--- src/rtl/pse_defs_pkg.sv ---
// -----------------------------------------------------------------------------
// pse_defs
// Shared definitions for the priority scan encoder family:
//   - pse_state_e : scan FSM state encoding (IDLE / SCAN)
//   - clog2_f     : ceiling log2, used to size index ports from N
// -----------------------------------------------------------------------------
package pse_defs;

    typedef enum logic {
        ST_IDLE = 1'b0,
        ST_SCAN = 1'b1
    } pse_state_e;

    // Smallest w with 2**w >= n; evaluated at elaboration time only.
    function automatic int clog2_f(input int n);
        int w;
        w = 0;
        for (int i = 0; i < 32; i++) begin
            if ((64'd1 << i) < 64'(n)) begin
                w = i + 1;
            end
        end
        return w;
    endfunction

endpackage

--- src/rtl/priority_scan_encoder_enc.sv ---
// -----------------------------------------------------------------------------
// prio_enc_n
// Combinational N-to-W priority encoder; the generalised 8-to-3 encoder.
// Parameters:
//   N         request width (>= 2)
//   MSB_FIRST 1: highest set index wins, 0: lowest set index wins
// Ports:
//   req_i  [N-1:0]  request vector
//   idx_o  [W-1:0]  index of the winning request (0 when none set)
//   any_o           at least one request bit is set
// -----------------------------------------------------------------------------
module prio_enc_n
    import pse_defs::*;
#(
    parameter int  N         = 8,
    parameter bit  MSB_FIRST = 1'b1,
    localparam int W         = clog2_f(N)
) (
    input  logic [N-1:0] req_i,
    output logic [W-1:0] idx_o,
    output logic         any_o
);

    logic [W-1:0] idx_s;

    // Walk toward the winning end so the last match seen is the winner.
    always_comb begin
        idx_s = {W{1'b0}};
        if (MSB_FIRST) begin
            for (int i = 0; i < N; i++) begin
                if (req_i[i]) begin
                    idx_s = W'(i);
                end else begin
                    idx_s = idx_s;
                end
            end
        end else begin
            for (int i = N - 1; i >= 0; i--) begin
                if (req_i[i]) begin
                    idx_s = W'(i);
                end else begin
                    idx_s = idx_s;
                end
            end
        end
    end

    assign idx_o = idx_s;
    assign any_o = |req_i;

endmodule

--- src/rtl/priority_scan_encoder.sv ---
// -----------------------------------------------------------------------------
// priority_scan_encoder
// Accepts an N-bit request vector on a valid/ready handshake and emits the
// index of every set bit, one per transfer, in priority order.
// Ports:
//   clk, rst_n            clock, asynchronous active-low reset
//   in_vec/in_valid/in_ready     request vector handshake
//   out_idx/out_valid/out_ready  index stream handshake
//   out_last              current index is the final set bit of the vector
//   zero_drop             one-cycle pulse: all-zero vector accepted and dropped
//   busy                  a vector is being scanned
// -----------------------------------------------------------------------------
module priority_scan_encoder
    import pse_defs::*;
#(
    parameter int  N         = 8,
    parameter bit  MSB_FIRST = 1'b1,
    localparam int W         = clog2_f(N)
) (
    input  logic         clk,
    input  logic         rst_n,
    input  logic [N-1:0] in_vec,
    input  logic         in_valid,
    output logic         in_ready,
    output logic [W-1:0] out_idx,
    output logic         out_valid,
    input  logic         out_ready,
    output logic         out_last,
    output logic         zero_drop,
    output logic         busy
);

    pse_state_e   state_q, state_d;
    logic [N-1:0] pending_q, pending_d;
    logic         zero_drop_q, zero_drop_d;

    logic [W-1:0] idx_s;
    logic         any_s;
    logic         last_s;
    logic         transfer_s;
    logic         accept_s;
    logic [N-1:0] onehot_s;

    prio_enc_n #(
        .N         (N),
        .MSB_FIRST (MSB_FIRST)
    ) u_enc (
        .req_i (pending_q),
        .idx_o (idx_s),
        .any_o (any_s)
    );

    // Exactly one bit left: clearing the lowest set bit leaves nothing.
    assign last_s     = any_s & ((pending_q & (pending_q - {{(N-1){1'b0}}, 1'b1})) == {N{1'b0}});
    assign transfer_s = (state_q == ST_SCAN) & out_ready;
    // Ready also on the final transfer so a new vector follows with no bubble.
    assign in_ready   = (state_q == ST_IDLE) | (transfer_s & last_s);
    assign accept_s   = in_valid & in_ready;

    // Decode the current index into the bit to clear on a transfer.
    always_comb begin
        onehot_s = {N{1'b0}};
        for (int i = 0; i < N; i++) begin
            onehot_s[i] = (idx_s == W'(i));
        end
    end

    // Next-state: accept has priority since it only coincides with a last transfer.
    always_comb begin
        state_d     = state_q;
        pending_d   = pending_q;
        zero_drop_d = 1'b0;
        if (accept_s) begin
            if (|in_vec) begin
                pending_d = in_vec;
                state_d   = ST_SCAN;
            end else begin
                pending_d   = {N{1'b0}};
                state_d     = ST_IDLE;
                zero_drop_d = 1'b1;
            end
        end else if (transfer_s) begin
            pending_d = pending_q & ~onehot_s;
            if (last_s) begin
                state_d = ST_IDLE;
            end else begin
                state_d = ST_SCAN;
            end
        end else begin
            state_d = state_q;
        end
    end

    // FSM, pending vector and drop pulse registers.
    always_ff @(posedge clk or negedge rst_n) begin
        if (!rst_n) begin
            state_q     <= ST_IDLE;
            pending_q   <= {N{1'b0}};
            zero_drop_q <= 1'b0;
        end else begin
            case (state_d)
                ST_IDLE: state_q <= ST_IDLE;
                ST_SCAN: state_q <= ST_SCAN;
                default: state_q <= ST_IDLE;
            endcase
            pending_q   <= pending_d;
            zero_drop_q <= zero_drop_d;
        end
    end

    assign out_idx   = idx_s;
    assign out_last  = last_s;
    assign out_valid = (state_q == ST_SCAN);
    assign busy      = (state_q == ST_SCAN);
    assign zero_drop = zero_drop_q;

endmodule

--- config.mk ---
export PLATFORM = asap7
export DESIGN_NAME = priority_scan_encoder
export DESIGN_NICKNAME = d
export VERILOG_FILES = /design/src/rtl/pse_defs_pkg.sv /design/src/rtl/priority_scan_encoder_enc.sv /design/src/rtl/priority_scan_encoder.sv
export SDC_FILE = /design/constraint.sdc
export NUM_CORES = 1
export LEC_CHECK = 0
export BUFFER_PORTS_ARGS = -buffer_cell BUFx2_ASAP7_75t_R
export CAP_MARGIN = 20
export CORE_ASPECT_RATIO = 1.25
export CORE_MARGIN = 1
export CORE_UTILIZATION = 38
export CORNER = WC
export CTS_CLUSTER_SIZE = 24
export DETAILED_ROUTE_END_ITERATION = 7
export PLACE_DENSITY_LB_ADDON = 0.15
export RECOVER_POWER = 25
export SKIP_LAST_GASP = 1
export SLEW_MARGIN = 15
export SYNTH_ARGS = -nofsm -noshare
export SYNTH_HDL_FRONTEND = slang
export SYNTH_SLANG_ARGS = --single-unit
--- constraint.sdc ---
# times in ps, capacitances in fF
create_clock -name clk -period 1200 [get_ports clk]
set_clock_uncertainty 20 [all_clocks]
set_input_delay 60 -clock clk [delete_from_list [all_inputs] [get_ports clk]]
set_output_delay 60 -clock clk [all_outputs]
set_load 5 [all_outputs]
==> After elaboration in Yosys (flattened, before gate mapping) <==
Index checks and enable logic that the tools add are counted.
{ "classes": {"add_sub_neg": 1, "eq_ne": 7, "mux": 17, "bitwise_logic": 10, "reduce_logical": 5} }
{ "ops": {"columns": ["cell", "count"], "rows": [
  ["8-bit 2-to-1 mux", 3],
  ["8-bit bitwise AND", 2],
  ["8-bit OR reduction", 2],
  ["3-bit equality test (second input constant)", 4],
  ["3-bit 2-to-1 mux", 4],
  ["8-bit zero test", 1],
  ["8-bit NOT", 1],
  ["8-bit by 1-bit subtractor with 8-bit output (second input constant)", 1],
  ["1-bit 2-to-1 mux", 7],
  ["3-bit by 2-bit equality test with 1-bit output (second input constant)", 2],
  ["1-bit bitwise AND", 4],
  ["2-bit 2-to-1 mux", 2],
  ["3-bit by 1-bit equality test with 1-bit output (second input constant)", 1],
  ["3-bit zero test", 1],
  ["1-bit NOT", 2],
  ["1-bit case mux with 2 select lines", 1],
  ["2-bit nonzero test", 1],
  ["1-bit bitwise OR", 1]
]} }
{ "totals": {"ff_bits": 10, "inputBits": 12, "output_inout_bits": 8, "elab_cells": 43} }

==> Depth between registers and ports, before layout <==
Gate-level depths: netlist (run 1).
{ "depth": {"word_depth": 12, "depth_mapped": 7, "ltp_nobuf": 5} }

==> By module <==
Synthesis (run 1) repeated with hierarchy kept, for this count alone.
{ "unflattened": {"cells_unflattened": 91, "area_unflattened_um2": 11.212} }
{ "by_module_without_submodules": {"columns": ["mod", "instances", "cells_each", "area_per_inst_um2", "seq_area_each_um2"], "rows": [
  ["priority_scan_encoder", 1, 81, 10.279, 3.791],
  ["prio_enc_n", 1, 10, 0.933, 0.000]
]} }

==> Least setup slack after synthesis (run 1) <==
Ideal clock, no wire load.
{ "synth_timing": {"kind": "register -> output", "startpoint": "register pending_q[1]", "endpoint": "output port in_ready", "arrival_time_ps": 358.8, "required_time_ps": 1120.0, "slack_ps": 761.2, "path_stages_with_launch": 6, "n_path_buf": 0, "cell_sequence": "DFFASRHQNx1 AND4x2 AND4x1 OA211x2 AND3x1 OR2x2"} }
{ "synth_via": {"elab_chain_cells": 6, "elab_cells_between_ends": 7, "classes_between": "add/sub: 1; bitwise: 4; reduce/logical: 2"} }
{ "synth_rtl": {"columns": ["element", "line_no", "text"], "rows": [
  ["from (decl)", "priority_scan_encoder.sv:34", "logic [N-1:0] pending_q, pending_d;"],
  ["from (signal assigned)", "priority_scan_encoder.sv:98", "pending_q <= {N{1'b0}};"],
  ["from (signal assigned)", "priority_scan_encoder.sv:106", "pending_q <= pending_d;"],
  ["8-bit by 1-bit subtractor with 8-bit output", "priority_scan_encoder.sv:54", "assign last_s = any_s & ((pending_q & (pending_q - {{(N-1){1'b0}}, 1'b1})) == {N{1'b0}});"],
  ["8-bit bitwise AND", "priority_scan_encoder.sv:54", null],
  ["8-bit zero test", "priority_scan_encoder.sv:54", null],
  ["1-bit bitwise AND (*)", "priority_scan_encoder.sv:54", null],
  ["1-bit bitwise AND (*)", "priority_scan_encoder.sv:57", "assign in_ready = (state_q == ST_IDLE) | (transfer_s & last_s);"],
  ["1-bit bitwise OR (*)", "priority_scan_encoder.sv:57", null],
  ["to (decl)", "priority_scan_encoder.sv:24", "output logic in_ready,"]
]} }
Every way passes the cells marked *; elsewhere a longest branch is shown, timed or not.

==> Final worst setup path (run 1) <==
{ "layout_timing": {"startpoint": "register pending_q[3]", "endpoint": "output port in_ready"} }
The elaborated chain is that of the path after synthesis.

==> metrics, run 1 <==
# Max-Cap Violations=0; fraction of layout instances using a drive strength above 1=~43%; post_cts resized=0; M4 routed WL=15 um; gr ovfl total=0; critical path class=flop to output port; Synth area leader=DFFASRHQNx1; CTS max path bufs=2; Leakage Power=137 nW; maximum vdd drop=roughly 2.5 mV; M3 wire len=between 100 and 150 um; Setup Viol. Count Final=0; startpoint types=flop; ranking of synthesized cells by area=DFFASRHQNx1, AND2x2, AO21x1; Fin Setup TNS=0 ps; Yosys cell types=25; Commonest cells post-synth=AND2x2, INVx1, AO21x1, DFFASRHQNx1, OAI21x1; Worst-Skew Late Latency=~58 ps; Yosys reg bits=10; Seq/Total Area, Yosys=approximately 34%; Core ar.=28.5 um2; status=complete, no violations; largest net degree at the start of global routing=14; Rows=22; antenna-violating nets left=0; Die X=6.85 um; Vias=850; Final min period=555 ps; # DRC=0; Worst Tran Pin Value=between 150 and 200 ps; cell count after synthesis=slightly below 90; Syn Area/Cell=roughly 0.13 um2; number of setup buffers added after CTS=0; Hold Vio Cnt, Final=0; Crit Path Max Fanout=6; Async S/R FF share, synth=100%; H-tree depth=1; fmax=about 1800 MHz; Filler cells=169; drt total wl=218 um; clk sinks=10; DR pass1 iterations=2; hold_ws=~0.9 ps; most used standard cell by instance count after synthesis=AND2x2; initial core utilization=between 30 and 40%; top_reg_cell synth=DFFASRHQNx1; GRT Overall Usage=roughly 5.1%; routed length on M2=around 82 um; FF+latch area=~3.8 um2; dpl hpwl=around 180 um; crit end category=output port; Diodes inserted=0; normalized max-slew margin=51.3%; multi-input logic area=between 5 and 6 um2; CTS tree=built; layout overhead on the synthesized area=23.8%; Critical Path RT=approximately 1100 ps; CTS clk-pin slew, worst paths=between 30 and 40 ps; I/O Pins=20; Final period util=roughly 46%; P per Cell Area=around 5600 mW/mm2; Yosys Warn Count=1; GP Congestion=around 0.5; Slew Limit Fails=0; RSZ-0062 raised after global routing=false; WL per Instance=about 1.4 um; synthesized area=around 11 um2; 1st-iter DRT viols=26; Die H=approximately 8 um; total die area=55.2 um2; top cell type's share of synthesized area=33.9%; cts hold-fix bufs=1; vias per cell=between 5 and 6; fin nets=127; Clock Tree Root=BUFx2; Num CTS Buffers=3; Top Layer Used=M5; vias in the first global route=861; port bufs=19; WP data arrival=475 ps; Hold Path Class=input port to asynchronous set/reset pin; first-pass GRT wire length=~360 um
[registers in the layout, summed over array words and instances (netlist names)]
register,cells
busy,1
zero_drop,1
pending_q,8
[cell usage in the layout (no fill, tap or decap)]
cell and instances:
AO22x2 1, AO221x2 2, AOI21x1 1, NAND2x1 2
MAJx2 1, AND4x2 2, OR4x1 2, BUFx2 23
OR3x1 4, AO32x1 1, AO22x1 1, OR2x2 1
OAI22x1 1, BUFx8 1, OAI21x1 6, OA211x2 4
DFFASRHQNx1 10, AND4x1 1, NOR2x1 2, AO21x1 10
TIEHIx1 10, INVx1 11, AND3x1 3, OA21x2 1
AND2x2 13
[report_power, final]
part	switching [mW]	total, mW	internal [mW]
clock	0.00272	0.00690	0.00417
sequential	0.00624	0.0182	0.0119
combinational	0.0269	0.0523	0.0253
[worst paths after layout]
kind                         startpoint      endpoint  slack (ps)  cells past startpoint
max                        pending_q[3]      in_ready         645                      6
min                               rst_n  pending_q[6]         0.9                      2
max reg2reg                pending_q[3]  pending_q[0]         726                      5
min reg2reg                        busy          busy          85                      1
max in group asynchronous         rst_n  pending_q[2]        1136                      2
min in group clk              in_vec[7]  pending_q[7]          12                      2
[final cells by class]
cell class,instances,area share (%)
timing repair buffer,20,10.5
clock buffer,4,2.85
inverter,11,3.48
sequential,10,27.4
tap,44,9.28
multi-input combinational,59,43.2
tie,10,3.16
[metal layers]
layer,vias up,GRT usage [%]
M7,-,0
M6,0,0
M5,0,2.75
M4,16,1.91
M3,44,10.1
M2,445,10.2
M1,345,-
[cells by family (layout without fill, tap and decap cells)]
| kind of cell | Yosys count | after routing | synth area share, % |
|---|---|---|---|
| AO/OA/AOI/OAI | 28 | 28 | 27.9 |
| adder cells (fa/ha/maj) | 1 | 1 | 1.17 |
| buffers and inverters | 18 | 35 | 12.1 |
| flip-flops | 10 | 10 | 33.9 |
| other | 1 | 10 | 0.392 |
| AND/OR/NAND/NOR | 30 | 30 | 24.4 |
[critical path, cell delays in order, from the launching register on]
cell	delay [ps]
DFFASRHQNx1	125
AND4x2	75
AND4x1	49
OA211x2	44
AND3x1	48
OR2x2	33
BUFx2	41
[metrics by stage]
stage	util, %	cell area [um2]	power [mW]	setup WS, ps	instances
5_1_grt	48.4	13.8	0.0803	629	158
3_3_place_gp	46.8	13.4	0.0708	715	153
2_1_floorplan	-	11.6	0.0649	761	97
6_report	48.4	13.8	0.0774	645	158
3_5_place_dp	46.8	13.4	0.0708	715	153
4_1_cts	48.4	13.8	0.0778	642	158
Power figures use the tool's default switching activity.
==> run 2: changes to the inputs <==
==> constraint.sdc (replaced) <==
# times in ps, capacitances in fF
create_clock -name clk -period 570 [get_ports clk]
set_clock_uncertainty 20 [all_clocks]
set_input_delay 28.5 -clock clk [delete_from_list [all_inputs] [get_ports clk]]
set_output_delay 28.5 -clock clk [all_outputs]
set_load 5 [all_outputs]
==> run 2 against run 1 <==
  * Final cell count grew 4.4%
  * Clock-buffer cell count is the same
  * Worst setup slack got worse by 590 ps
  * Combinational power increased by 120%
  * Critical path depth unchanged
  * Worst hold slack improved by 2.6 ps
  * Clock power rose by 110%
  * Largest power group unchanged
==> metrics, run 2 (synthesized netlist as in run 1, its figures left out) <==
Leakage Power=about 140 nW; fmax=roughly 1900 MHz; Vias=just over 900; Worst-Skew Late Latency=57 ps; sequential share of power=around a fifth; layout overhead on the synthesized area=28.3%; Num CTS Buffers=3; critical path class=flop to output port; RSZ-0062 raised after global routing=false; Critical Path Sink=in_ready; drt total wl=around 220 um; fin nets=between 100 and 150; total die area=55.2 um2; normalized max-slew margin=between 40% and 50%; commonest non-fill, non-tap cells in the layout=BUFx2, AND2x2, INVx1; maximum vdd drop=between 5 and 6 mV; worst r2r dst=pending_q[2]; Rows=22; FF+latch area=roughly 3.8 um2; Hold Path Class=input port to flop; clk sinks=10; M4 routed WL=between 15 and 20 um; first-pass GRT wire length=367 um; max FFs per register=8; Sw Ratio=between 40% and 50%; Reg with most FFs=pending_q; GP Congestion=between 0.5 and 0.6; M3 wire len=between 100 and 150 um; Worst Setup Slack, final=between 50 and 60 ps; port bufs=19; P per Cell Area=11500 mW/mm2; commonest non-fill, non-tap cell in the layout=BUFx2; pre-CTS worst setup slack=approximately 110 ps; Cells after DPL=around 160; initial core utilization=39.1%; reg2reg start=pending_q[1]; # Max-Cap Violations=0; Hold Vio Cnt, Final=0; CTS clk-pin slew, worst paths=between 30 and 40 ps; Critical Path RT=522 ps; CP cell instances=AND4x2, AND4x1, OA211x2, AND3x1, OR2x2, BUFx2; vias in the first global route=about 900; Fin Setup TNS=0 ps; Final period util=91.1%; Setup Viol. Count Final=0; WL per Instance=1.34 um; fraction of layout instances using a drive strength above 1=~46%; DR pass1 iterations=2; Final Non-Filler Cells=around 170; Filler cells=approximately 170; Die H=around 8.1 um; gr ovfl total=0; # DRC=0; routed length on M2=77 um; Slew Limit Fails=0; CTS max path bufs=2; Slowest cell on crit path=DFFASRHQNx1; dpl hpwl=about 180 um; largest net degree at the start of global routing=14; Die X=between 6 and 7 um; Worst Tran Pin Value=roughly 170 ps; Clk pwr share=under 10%; status=complete, no violations; Clock Tree Root=BUFx2; Core ar.=28.5 um2; H-tree depth=1; Final min period=519 ps; post-layout util=between 50% and 60%; Pint=0.0891 mW; WP data arrival=471 ps; startpoint types=flop; Diodes inserted=0; GRT Overall Usage=5.09%; 1st-iter DRT viols=20; post_cts resized=0; CP Launch Point=pending_q[1]; R2R depth=5; antenna-violating nets left=0; R2R setup slack=about 99 ps; CTS tree=built; Crit Path Max Fanout=6; multi-input logic area=around 6.0 um2; I/O Pins=20; cts hold-fix bufs=5; switching power=approximately 0.076 mW; number of setup buffers added after CTS=0; Comb pwr share=70.5%; vias per cell=approximately 5.5; crit end category=output port; CP max stage delay=~120 ps
-- run 2: worst min path at each step --
stage,start,endpoint,slack (ps),depth (start not counted)
4_1_cts,out_ready,busy,3,3
5_1_grt,out_ready,busy,3,3
2_1_floorplan,rst_n,busy,-20,0
6_report,out_ready,busy,4,3
3_5_place_dp,rst_n,pending_q[6],18,1
3_3_place_gp,rst_n,pending_q[6],17,1
-- run 2: cell type report --
cell class	count	area share [%]
multi-input cells	59	41.7
well taps	44	8.95
repair buffers	27	13.7
flip-flops and latches	10	26.4
clock buffers	4	2.75
tie cells	10	3.05
inverters	11	3.36
-- run 2: power groups by stage --
stage               combinational (mW)  clock [mW]  sequential (mW)
finish                           0.117      0.0143           0.0345
global route                     0.121      0.0149           0.0351
CTS                              0.117      0.0143           0.0345
detailed placement               0.117           0           0.0349
global placement                 0.116           0           0.0348
floorplan                        0.105           0           0.0319
-- run 2: worst max-delay path: cells and delay by family, from the launching register on --
kind	cells	cell delay [ps]
AOI/OAI and AO/OA	1	44
DFF	1	121
buffers and inverters	1	40
and+or+nand+nor	4	207
-- run 2: routing by layer --
layer | track usage [%] | vias to the layer above | share of wire [%]
M7 | 0 | - | 0
M6 | 0 | 0 | 0
M5 | 2.38 | 0 | 5.4
M4 | 1.76 | 17 | 8.6
M3 | 10.7 | 55 | 51
M2 | 9.96 | 474 | 35
M1 | - | 359 | -
-- run 2: through the flow --
stage                     hold WS (ps)  instance area, um2  power [mW]
final                             3.53                14.3       0.165
after floorplan                  -19.7                11.6       0.137
after global placement            17.1                13.6       0.151
after detailed placement          17.5                13.6       0.151
after global routing              2.88                14.3       0.171
after CTS                         3.32                14.3       0.166
==> run 3: changes to the inputs <==
==> constraint.sdc (replaced) <==
# times in ps, capacitances in fF
create_clock -name clk -period 570 [get_ports clk]
set_clock_uncertainty 20 [all_clocks]
set_input_delay 85.5 -clock clk [delete_from_list [all_inputs] [get_ports clk]]
set_output_delay 85.5 -clock clk [all_outputs]
set_load 5 [all_outputs]
==> run 3 against run 2 <==
  * Critical path depth is the same
  * Non-clock buffer count shrank 2
  * Worst hold slack lost 0.22 ps
  * Critical endpoint unchanged
  * Highest routed layer unchanged
==> metrics, run 3 (synthesized netlist as in run 1, its figures left out) <==
status=complete, no violations; CTS max path bufs=2; routing usage on M3=between 10 and 15%; Fin Setup TNS=0 ps; first-pass GRT wire length=just under 400 um; Slowest cell on crit path=DFFASRHQNx1; post_cts resized=0; total die area=~55 um2; vias per cell=5.50; fraction of layout instances using a drive strength above 1=between 40% and 50%; gr ovfl total=0; post-layout util=between 40% and 50%; hold_ws=3.31 ps; vias in the first global route=slightly below 900; Rows=22; commonest non-fill, non-tap cells in the layout=BUFx2, AND2x2, INVx1; number of setup buffers added after CTS=0; commonest non-fill, non-tap cell in the layout=BUFx2; WL per Instance=1.41 um; Reg with most FFs=pending_q; worst r2r dst=pending_q[0]; multi-input logic area=between 5 and 6 um2; I/O Pins=20; Crit Path Max Fanout=4; largest net degree at the start of global routing=14; RSZ-0062 raised after global routing=false; Tot Pwr=approximately 0.17 mW; P per Cell Area=around 12000 mW/mm2; Diodes inserted=0; Worst-Skew Late Latency=between 50 and 60 ps; CP max stage delay=105 ps; layout overhead on the synthesized area=27.0%; Core ar.=~29 um2; Critical Path RT=approximately 460 ps; startpoint types=flop; Setup Viol. Count Final=0; port bufs=19; R2R depth=5; Die H=8.06 um; fin nets=about 130; 1st-iter DRT viols=27; Final min period=~550 ps; Die X=between 6 and 7 um; Slew Limit Fails=0; Worst Tran Pin Value=between 150 and 200 ps; H-tree depth=1; initial core utilization=approximately two fifths; # Max-Cap Violations=0; WP data arrival=around 450 ps; Final period util=a little over nine tenths; clk sinks=10; gr busiest metal=M3; Hold Path Class=input port to asynchronous set/reset pin; pre-CTS worst setup slack=around 84 ps; antenna-violating nets left=0; normalized max-slew margin=between 50% and 60%; GRT Overall Usage=under 10%; Clock Tree Root=BUFx2; CTS tree=built; CTS clk-pin slew, worst paths=roughly 33 ps; Num CTS Buffers=3; maximum vdd drop=between 5 and 6 mV; reg2reg start=pending_q[2]; crit end category=output port; Worst Setup Slack, final=~16 ps; Hold Vio Cnt, Final=0; critical path class=flop to output port; grt M4 use=between 1.5 and 2%; # DRC=0; fmax=1800 MHz; Filler cells=177; R2R setup slack=about 130 ps; cts hold-fix bufs=0; CP cell instances=AND4x2, AND4x1, OA211x2, AND3x1, OR2x2, BUFx2; M2 Use GR=approximately 10%; DR pass1 iterations=2; dpl hpwl=around 190 um; Vias=between 800 and 900; Leakage Power=roughly 140 nW; FF+latch area=around 3.8 um2; GP Congestion=between 0.5 and 0.6; max FFs per register=8; drt total wl=about 230 um
-- run 3: cell type report --
class | count | area share, %
Multi-Input combinational cell | 59 | 42.1
Clock buffer | 4 | 2.77
Inverter | 11 | 3.39
Tap cell | 44 | 9.04
Sequential cell | 10 | 26.7
Tie cell | 10 | 3.08
Timing Repair Buffer | 25 | 12.8
-- run 3: critical path, delay by kind of cell, from the launching register on --
kind	cells	cell delay (ps)
compound gates	1	43
flops	1	105
simple gates	4	200
buf+inv	1	41
-- run 3: per-layer routing --
metal	up-vias	routed length, um	part of all wire [%]
M3	47	125	54
M1	355	-	-
M6	0	0	0
M5	0	10	4.3
M4	16	17	7.4
M7	-	0	0
M2	478	76	33
-- run 3: how the worst max path moves through the flow --
stage	startpoint	endpoint	slack, ps	cells past startpoint
after detailed placement	pending_q[2]	in_ready	84	6
after global placement	pending_q[2]	in_ready	91	6
after floorplan	pending_q[1]	in_ready	106	5
after CTS	pending_q[2]	in_ready	15	6
after global routing	pending_q[2]	in_ready	1	6
final	pending_q[2]	in_ready	16	6
-- run 3: power breakdown --
group	internal (mW)	switching (mW)	leakage (nW)	total (mW)
sequential	0.0251	0.00494	22.2	0.0300
clock	0.00878	0.00579	6.13	0.0146
combinational	0.0564	0.0663	115	0.123
-- run 3: per-stage QoR --
step           instance area [um2]  cells
2_1_floorplan                 11.6     97
3_3_place_gp                  13.8    159
3_5_place_dp                  13.8    159
4_1_cts                       14.2    163
5_1_grt                       14.2    163
6_report                      14.2    163
